--- src/rtl/cache_pkg.sv ---
// Shared definitions for the N-way cache tag array.
//   - derivation helpers for tag width, set count, way-select and PLRU widths
//   - entry field layout: {tag, valid, dirty}, with the flags in the low bits
//   - sweep/lookup FSM state encoding
package cache_pkg;

  // FSM encoding
  localparam logic [1:0] ST_INIT  = 2'd0;
  localparam logic [1:0] ST_IDLE  = 2'd1;
  localparam logic [1:0] ST_FLUSH = 2'd2;

  // Entry layout: the flags sit at fixed low positions so that their
  // positions do not depend on the tag width.
  localparam int DIRTY_POS = 0;
  localparam int VALID_POS = 1;
  localparam int TAG_LSB   = 2;

  function automatic int calc_tag_w(input int addr_w, input int idx_w, input int offset_w);
    return addr_w - idx_w - offset_w;
  endfunction

  function automatic int calc_idx_size(input int idx_w);
    return 1 << idx_w;
  endfunction

  function automatic int calc_way_w(input int ways);
    return (ways <= 1) ? 1 : $clog2(ways);
  endfunction

  // A 1-way array has no PLRU state; keep one (unused) bit so vectors stay legal.
  function automatic int calc_plru_w(input int ways);
    return (ways <= 1) ? 1 : ways - 1;
  endfunction

endpackage

--- src/rtl/cache_plru.sv ---
// Tree pseudo-LRU helper (purely combinational).
//   plru_i       : current tree bits of one set, heap order (node 0 = root)
//   access_way_i : way being touched
//   plru_o       : tree bits with access_way_i made most-recently-used
//   victim_o     : way chosen for replacement from plru_i
// Node bit 0 means the left subtree was used more recently, so the victim
// walk goes right on 0 and left on 1.
module cache_plru
  import cache_pkg::*;
#(
  parameter  int WAYS   = 2,
  localparam int WAY_W  = calc_way_w(WAYS),
  localparam int PLRU_W = calc_plru_w(WAYS),
  localparam int LEVELS = (WAYS <= 1) ? 0 : $clog2(WAYS)
) (
  input  logic [PLRU_W-1:0] plru_i,
  input  logic [WAY_W-1:0]  access_way_i,
  output logic [PLRU_W-1:0] plru_o,
  output logic [WAY_W-1:0]  victim_o
);

  always_comb begin
    int   node;
    logic dir;
    // NOTE: every output and temporary gets a default before the loops so no
    // path leaves a value unassigned, which would otherwise infer a latch.
    plru_o   = plru_i;
    victim_o = '0;
    dir      = 1'b0;

    // MRU update: on each node of the access path record which half was used.
    node = 0;
    for (int l = 0; l < LEVELS; l++) begin
      dir          = access_way_i[LEVELS-1-l];
      plru_o[node] = dir;
      node         = 2 * node + 1 + int'(dir);
    end

    // Victim walk: always step into the less recently used half.
    node = 0;
    for (int l = 0; l < LEVELS; l++) begin
      dir                   = ~plru_i[node];
      victim_o[LEVELS-1-l] = dir;
      node                  = 2 * node + 1 + int'(dir);
    end
  end

endmodule

--- src/rtl/cache_tag_array_nway.sv ---
// N-way set-associative tag store with hit detection, tree PLRU replacement
// and a valid/dirty sweep engine used for power-up init and flush.
//   iCLK, iRST_N        : clock, asynchronous active-low reset
//   req_*               : one lookup per cycle, response registered one cycle later
//   fill_*              : tag write port from the cache controller
//   flush_start         : invalidate-all request (ignored while busy)
//   busy                : sweep in progress, requests and fills dropped
//   resp_*, victim_*    : hit/way result plus the selected entry for write-back
module cache_tag_array_nway
  import cache_pkg::*;
#(
  parameter  int ADDR_W   = 32,
  parameter  int OFFSET_W = 2,
  parameter  int IDX_W    = 5,
  parameter  int WAYS     = 2,
  localparam int WAY_W    = calc_way_w(WAYS),
  localparam int TAG_W    = calc_tag_w(ADDR_W, IDX_W, OFFSET_W)
) (
  input  logic              iCLK,
  input  logic              iRST_N,
  input  logic              req_valid,
  input  logic [ADDR_W-1:0] req_addr,
  input  logic              req_write,
  input  logic              fill_valid,
  input  logic [IDX_W-1:0]  fill_idx,
  input  logic [WAY_W-1:0]  fill_way,
  input  logic [TAG_W-1:0]  fill_tag,
  input  logic              fill_dirty,
  input  logic              flush_start,
  output logic              busy,
  output logic              resp_valid,
  output logic              resp_hit,
  output logic [WAY_W-1:0]  resp_way,
  output logic              victim_valid,
  output logic              victim_dirty,
  output logic [TAG_W-1:0]  victim_tag
);

  localparam int IDX_SIZE = calc_idx_size(IDX_W);
  localparam int PLRU_W   = calc_plru_w(WAYS);
  localparam int ENTRY_W  = TAG_W + TAG_LSB;

  if (!(WAYS == 1 || WAYS == 2 || WAYS == 4 || WAYS == 8)) begin : g_bad_ways
    $error("cache_tag_array_nway: WAYS must be 1, 2, 4 or 8");
  end

  // NOTE: the tag and PLRU arrays carry no reset; the sweep engine clears the
  // valid/dirty/PLRU state after reset, so a reset network here buys nothing.
  logic [ENTRY_W-1:0] entry_q [IDX_SIZE][WAYS];
  logic [PLRU_W-1:0]  plru_q  [IDX_SIZE];

  logic [1:0]       state_q, state_d;
  logic [IDX_W-1:0] cnt_q, cnt_d;

  logic               idle, req_acc, fill_acc;
  logic [TAG_W-1:0]   req_tag;
  logic [IDX_W-1:0]   req_idx;
  logic               hit, inv_any;
  logic [WAY_W-1:0]   hit_way, inv_way, plru_victim, resp_way_d;
  logic [PLRU_W-1:0]  plru_hit_upd, plru_fill_upd;
  logic [ENTRY_W-1:0] sel_entry;
  logic [WAY_W-1:0]   unused_fill_victim;
  logic               unused_offset;

  logic             resp_valid_q, resp_hit_q, victim_valid_q, victim_dirty_q;
  logic [WAY_W-1:0] resp_way_q;
  logic [TAG_W-1:0] victim_tag_q;

  assign idle          = (state_q == ST_IDLE);
  assign req_acc       = req_valid && idle;
  assign fill_acc      = fill_valid && idle;
  assign req_tag       = req_addr[ADDR_W-1 -: TAG_W];
  assign req_idx       = req_addr[OFFSET_W +: IDX_W];
  assign unused_offset = ^req_addr[OFFSET_W-1:0];

  // Sweep FSM: INIT and FLUSH clear one set per cycle.
  always_comb begin
    state_d = state_q;
    cnt_d   = cnt_q;
    case (state_q)
      ST_INIT, ST_FLUSH: begin
        cnt_d = cnt_q + IDX_W'(1);
        if (&cnt_q) state_d = ST_IDLE;
      end
      ST_IDLE: begin
        if (flush_start) begin
          state_d = ST_FLUSH;
          cnt_d   = '0;
        end
      end
      default: begin
        state_d = ST_INIT;
        cnt_d   = '0;
      end
    endcase
  end

  // Hit and first-invalid search; scanning downward leaves the lowest index.
  always_comb begin
    hit     = 1'b0;
    hit_way = '0;
    inv_any = 1'b0;
    inv_way = '0;
    for (int w = WAYS - 1; w >= 0; w--) begin
      if (entry_q[req_idx][w][VALID_POS] &&
          entry_q[req_idx][w][ENTRY_W-1:TAG_LSB] == req_tag) begin
        hit     = 1'b1;
        hit_way = WAY_W'(w);
      end
      if (!entry_q[req_idx][w][VALID_POS]) begin
        inv_any = 1'b1;
        inv_way = WAY_W'(w);
      end
    end
  end

  cache_plru #(.WAYS(WAYS)) u_plru_req (
    .plru_i       (plru_q[req_idx]),
    .access_way_i (hit_way),
    .plru_o       (plru_hit_upd),
    .victim_o     (plru_victim)
  );

  cache_plru #(.WAYS(WAYS)) u_plru_fill (
    .plru_i       (plru_q[fill_idx]),
    .access_way_i (fill_way),
    .plru_o       (plru_fill_upd),
    .victim_o     (unused_fill_victim)
  );

  assign resp_way_d = hit ? hit_way : (inv_any ? inv_way : plru_victim);
  assign sel_entry  = entry_q[req_idx][resp_way_d];

  // Array updates. The fill is written after the hit update in this block, so
  // when both touch the same entry or set PLRU, the fill's value is the one kept.
  always_ff @(posedge iCLK) begin
    if (!idle) begin
      for (int w = 0; w < WAYS; w++) begin
        entry_q[cnt_q][w][VALID_POS] <= 1'b0;
        entry_q[cnt_q][w][DIRTY_POS] <= 1'b0;
      end
      plru_q[cnt_q] <= '0;
    end else begin
      if (req_acc && hit) begin
        plru_q[req_idx] <= plru_hit_upd;
        if (req_write) entry_q[req_idx][hit_way][DIRTY_POS] <= 1'b1;
      end
      if (fill_acc) begin
        entry_q[fill_idx][fill_way] <= {fill_tag, 1'b1, fill_dirty};
        plru_q[fill_idx]            <= plru_fill_upd;
      end
    end
  end

  // NOTE: sequential state uses non-blocking assignments only, so every
  // register samples pre-edge values and ordering between blocks is irrelevant.
  always_ff @(posedge iCLK or negedge iRST_N) begin
    if (!iRST_N) begin
      state_q        <= ST_INIT;
      cnt_q          <= '0;
      resp_valid_q   <= 1'b0;
      resp_hit_q     <= 1'b0;
      resp_way_q     <= '0;
      victim_valid_q <= 1'b0;
      victim_dirty_q <= 1'b0;
      victim_tag_q   <= '0;
    end else begin
      state_q      <= state_d;
      cnt_q        <= cnt_d;
      resp_valid_q <= req_acc;
      if (req_acc) begin
        resp_hit_q     <= hit;
        resp_way_q     <= resp_way_d;
        victim_valid_q <= sel_entry[VALID_POS];
        victim_dirty_q <= sel_entry[DIRTY_POS];
        victim_tag_q   <= sel_entry[ENTRY_W-1:TAG_LSB];
      end
    end
  end

  assign busy         = !idle;
  assign resp_valid   = resp_valid_q;
  assign resp_hit     = resp_hit_q;
  assign resp_way     = resp_way_q;
  assign victim_valid = victim_valid_q;
  assign victim_dirty = victim_dirty_q;
  assign victim_tag   = victim_tag_q;

endmodule

--- config.mk ---
export PLATFORM = ihp-sg13g2
export DESIGN_NAME = cache_tag_array_nway
export DESIGN_NICKNAME = d
export VERILOG_FILES = /design/src/rtl/cache_pkg.sv /design/src/rtl/cache_plru.sv /design/src/rtl/cache_tag_array_nway.sv
export SDC_FILE = /design/constraint.sdc
export NUM_CORES = 2
export LEC_CHECK = 0
export ABC_AREA = 1
export BUFFER_PORTS_ARGS = -buffer_cell sg13g2_buf_2
export CAP_MARGIN = 20
export CORE_ASPECT_RATIO = 2
export CORE_MARGIN = 20
export CORE_UTILIZATION = 40
export DETAILED_ROUTE_END_ITERATION = 16
export HOLD_SLACK_MARGIN = 0.03
export PLACE_DENSITY = 0.58
export SYNTH_ARGS = -nofsm -noshare
export SYNTH_HDL_FRONTEND = slang
export SYNTH_SLANG_ARGS = --single-unit
--- constraint.sdc ---
create_clock -name iCLK -period 3.2 [get_ports iCLK]
set_clock_uncertainty 0.2 [all_clocks]
set_input_delay 0.16 -clock iCLK [delete_from_list [all_inputs] [get_ports iCLK]]
set_output_delay 0.16 -clock iCLK [all_outputs]
set_load 0.02 [all_outputs]
==> metrics <==
status=finished with violations; failing checks=fanout limit, setup timing; initial antenna violation count=19; Die Width=508 µm; ratio of cells with drive above 1 in the final layout=0.103; final wirelength=535 mm; wl on Metal2=274 mm; DP Worst Slack=-643 ps; multi-input logic area=between 60,000 and 70,000 µm²; nature of the critical path endpoint=flip-flop; max_slew headroom=0.688; Synth top area share=0.502; Pint=52.8 mW; Simple-Gate Fraction of Synth Area=0.256; Post-Syn Area per Cell=between 10 and 15 µm²; NetSw=14.0 mW; FP Rows=between 200 and 250; hpwl dp=426 mm; tap cells=0; Pleak=about 15,000 nW; WL Metal4=55.6 mm; Worst Path Arrival=3470 ps; TritonCTS clock tree=done; clock sinks=1,797; sequential fraction of the synthesis area=0.502; routed wl Metal3=204 mm; Initial DRC Count=roughly 7,600; largest family of logic cells by synthesized area=simple AND/OR/NAND/NOR gates; pins over their fanout limit=3; number of distinct library cells after synthesis=36; DR vias/cell=6.14; GR Layer Usage Metal3=0.186; Slowest-stage cell, CP=buf_1; CTS root buffer=buf_16; HP Class=flip-flop to flip-flop; GRT Util Overall=0.135; unrepaired setup endpoints after global routing=true; CTS Buf Count=298; largest net degree at the start of global routing=9; Gate power share=0.134; Worst Path Required=3340 ps; cells after synthesis=11,700; WHS=87.1 ps; GPL Wtd Cong=0.577; final setup vio count=125; Startpoint Class=primary input; vias in the first global route=between 80,000 and 90,000; Chip Height=976 µm; PortBufs=98; post-synthesis mux area share=0.000104; final hold vios=0; switching fraction of total power=0.209; most used cell, CP=buf_8; clock latency on the worst-skew pair=about 450 ps; fillers=25,500; Clock Power Share=0.339; Worst VDD drop=13.5 mV; DRC=0; GR Layer Usage Metal4=0.0260; Die Area=496,000 µm²; first-pass GRT wire length=747 mm; Layout Utilization=0.493; GR Util Metal2=0.348; max frequency=0.300 GHz; Max Cap Viol=0; GRT overflow=0; total power=66.8 mW; Yosys top cell by area=dfrbpq_1; Pwr Density=approximately 310 nW/µm²; busiest grt layer=Metal2; setup ws final=-136 ps; power share of the sequential group=0.526; WL per Instance=35.3 µm; post-synthesis compound-gate area fraction=0.124; Worst Setup Path Type=primary input to flip-flop; Core Area=435,000 µm²; TNS Setup=-6080 ps; IO Count=101; Post-Syn Area=~180,000 µm²; Synth area leaders=dfrbpq_1 50%, nand2_1 9.7%, nand3_1 7.6%, a21oi_1 7.1%, nor2_1 5.4%; Sequential cell area=roughly 88,000 µm²; YS warnings=1; Post-DRT Antenna Nets=0; Worst-Margin Slew=around 780 ps; Reg clk slew, reported paths=30 ps; initial core utilization=0.403; max incr delay on CP=230 ps; H-tree depth=6; XOR/XNOR share of the synthesized area=0.000828; CP max FO=8; First-pass DRT Iterations=5; Vias=between 90,000 and 100k; Area Growth Syn to Fin=22.4%; Tmin final=3340 ps; Slew Limit Fails=0; Bufs on Longest Clock Path=4; Post-layout nets=15,200; Yosys reg bits=1,797; fin crit share=1.04
==> placed cells by master (no fill, tap or decap), types with 2 or more instances in the layout <==
cell type	synthesis	final
a21o_1	58	58
a21oi_1	1375	1372
a21oi_2	9	12
a22oi_1	12	12
and2_1	2	2
and3_1	2	2
antennanp	0	22
buf_1	641	1375
buf_16	82	369
buf_2	65	421
buf_4	78	250
buf_8	250	290
dfrbpq_1	1797	1795
dfrbpq_2	0	2
dlygate4sd3_1	0	70
inv_1	776	773
inv_2	6	9
inv_8	2	2
nand2_1	2342	2318
nand2_2	111	135
nand2b_1	182	182
nand2b_2	16	16
nand3_1	1472	1472
nand3b_1	12	12
nand4_1	60	60
nor2_1	1309	1299
nor2_2	41	51
nor2b_1	39	38
nor2b_2	2	3
nor3_1	24	24
nor4_1	7	7
o21ai_1	911	911
tiehi	1	1760
xnor2_1	10	10
==> layout make-up <==
type                       count  share of cell area
sequential                  1797               0.411
antenna                       22            0.000559
clock buffer                 330              0.0697
timing repair buffer        2445               0.127
inverter                     786              0.0203
multi-input combinational   7999               0.312
tie                         1760              0.0596
==> synthesized netlist by cell type <==
cell      count
nor2_2       41
nand2b_1    182
nand2_1    2342
or2_1         1
a21o_1       58
nor2_1     1309
a22oi_1      12
and2_1        2
a21oi_1    1375
buf_16       82
inv_2         6
inv_8         2
nor3_1       24
dfrbpq_1   1797
nand3_1    1472
xnor2_1      10
nand2b_2     16
buf_8       250
inv_16        1
nor4_1        7
inv_1       776
mux2_1        1
buf_2        65
nand3b_1     12
o21ai_1     911
nor2b_1      39
nor2b_2       2
tiehi         1
a221oi_1      1
a21oi_2       9
and3_1        2
nand4_1      60
inv_4         1
nand2_2     111
buf_1       641
buf_4        78
==> flip-flops by register name, indices dropped and copies added (netlist names) <==
name / cells
cnt_q: 5
entry_q: 1728
plru_q: 32
resp_hit: 1
resp_valid: 1
resp_way: 1
state_q: 2
victim_dirty: 1
victim_tag: 25
victim_valid: 1
==> critical path, delay by kind of cell <==
family | cells | cell delay [ps]
AO/OA/AOI/OAI | 3 | 330
AND/OR/NAND/NOR | 16 | 1630
buffers and inverters | 12 | 1320
==> metal layers <==
| metal | part of all wire | up-vias |
|---|---|---|
| Metal1 | - | 44600 |
| Metal2 | 0.51 | 43900 |
| Metal3 | 0.38 | 4395 |
| Metal4 | 0.10 | 83 |
| Metal5 | 0.0013 | - |
==> final timing paths <==
check	startpoint	to	slack [ps]	depth (start not counted)
worst max register to register	entry_q[7][29]	entry_q[18][28]	40	28
worst min-delay path	entry_q[11][5]	entry_q[11][5]	90	2
worst min register to register	entry_q[11][5]	entry_q[11][5]	90	2
min in group asynchronous	iRST_N	victim_tag[8]	630	4
max in group asynchronous	iRST_N	victim_valid	1780	5
worst max-delay path	req_addr[4]	entry_q[18][28]	-140	31
==> power groups by stage <==
stage	Clock (mW)	Sequential, mW	Combinational (mW)
CTS	22.5	35.2	8.62
finish	22.7	35.2	8.97
floorplan	0	35.1	5.68
global placement	0	35.3	8.37
detailed placement	0	35.4	8.50
global route	23.4	35.4	9.82
==> metrics by stage <==
step / std cells / area, µm²
6_report: 15100 / 214000
5_1_grt: 15100 / 214000
4_1_cts: 15100 / 214000
3_5_place_dp: 14700 / 198000
3_3_place_gp: 14700 / 197000
2_1_floorplan: 13500 / 188000
==> timing repair <==
action / CTS / global route
hold buffers: 69 / 1
setup buffers: 0 / 23
endpoints found under the setup margin: 0 / 173
resized for setup: 0 / 87
endpoints found under the hold margin: 897 / 2
==> cell families after synthesis <==
group	count (synthesis)
other	1
buffers and inverters	1902
flip-flops	1797
XOR/XNOR	10
AND/OR/NAND/NOR	5622
AO/OA/AOI/OAI	2366
multiplexers	1
Note: power is estimated with default switching activity, not from simulation.
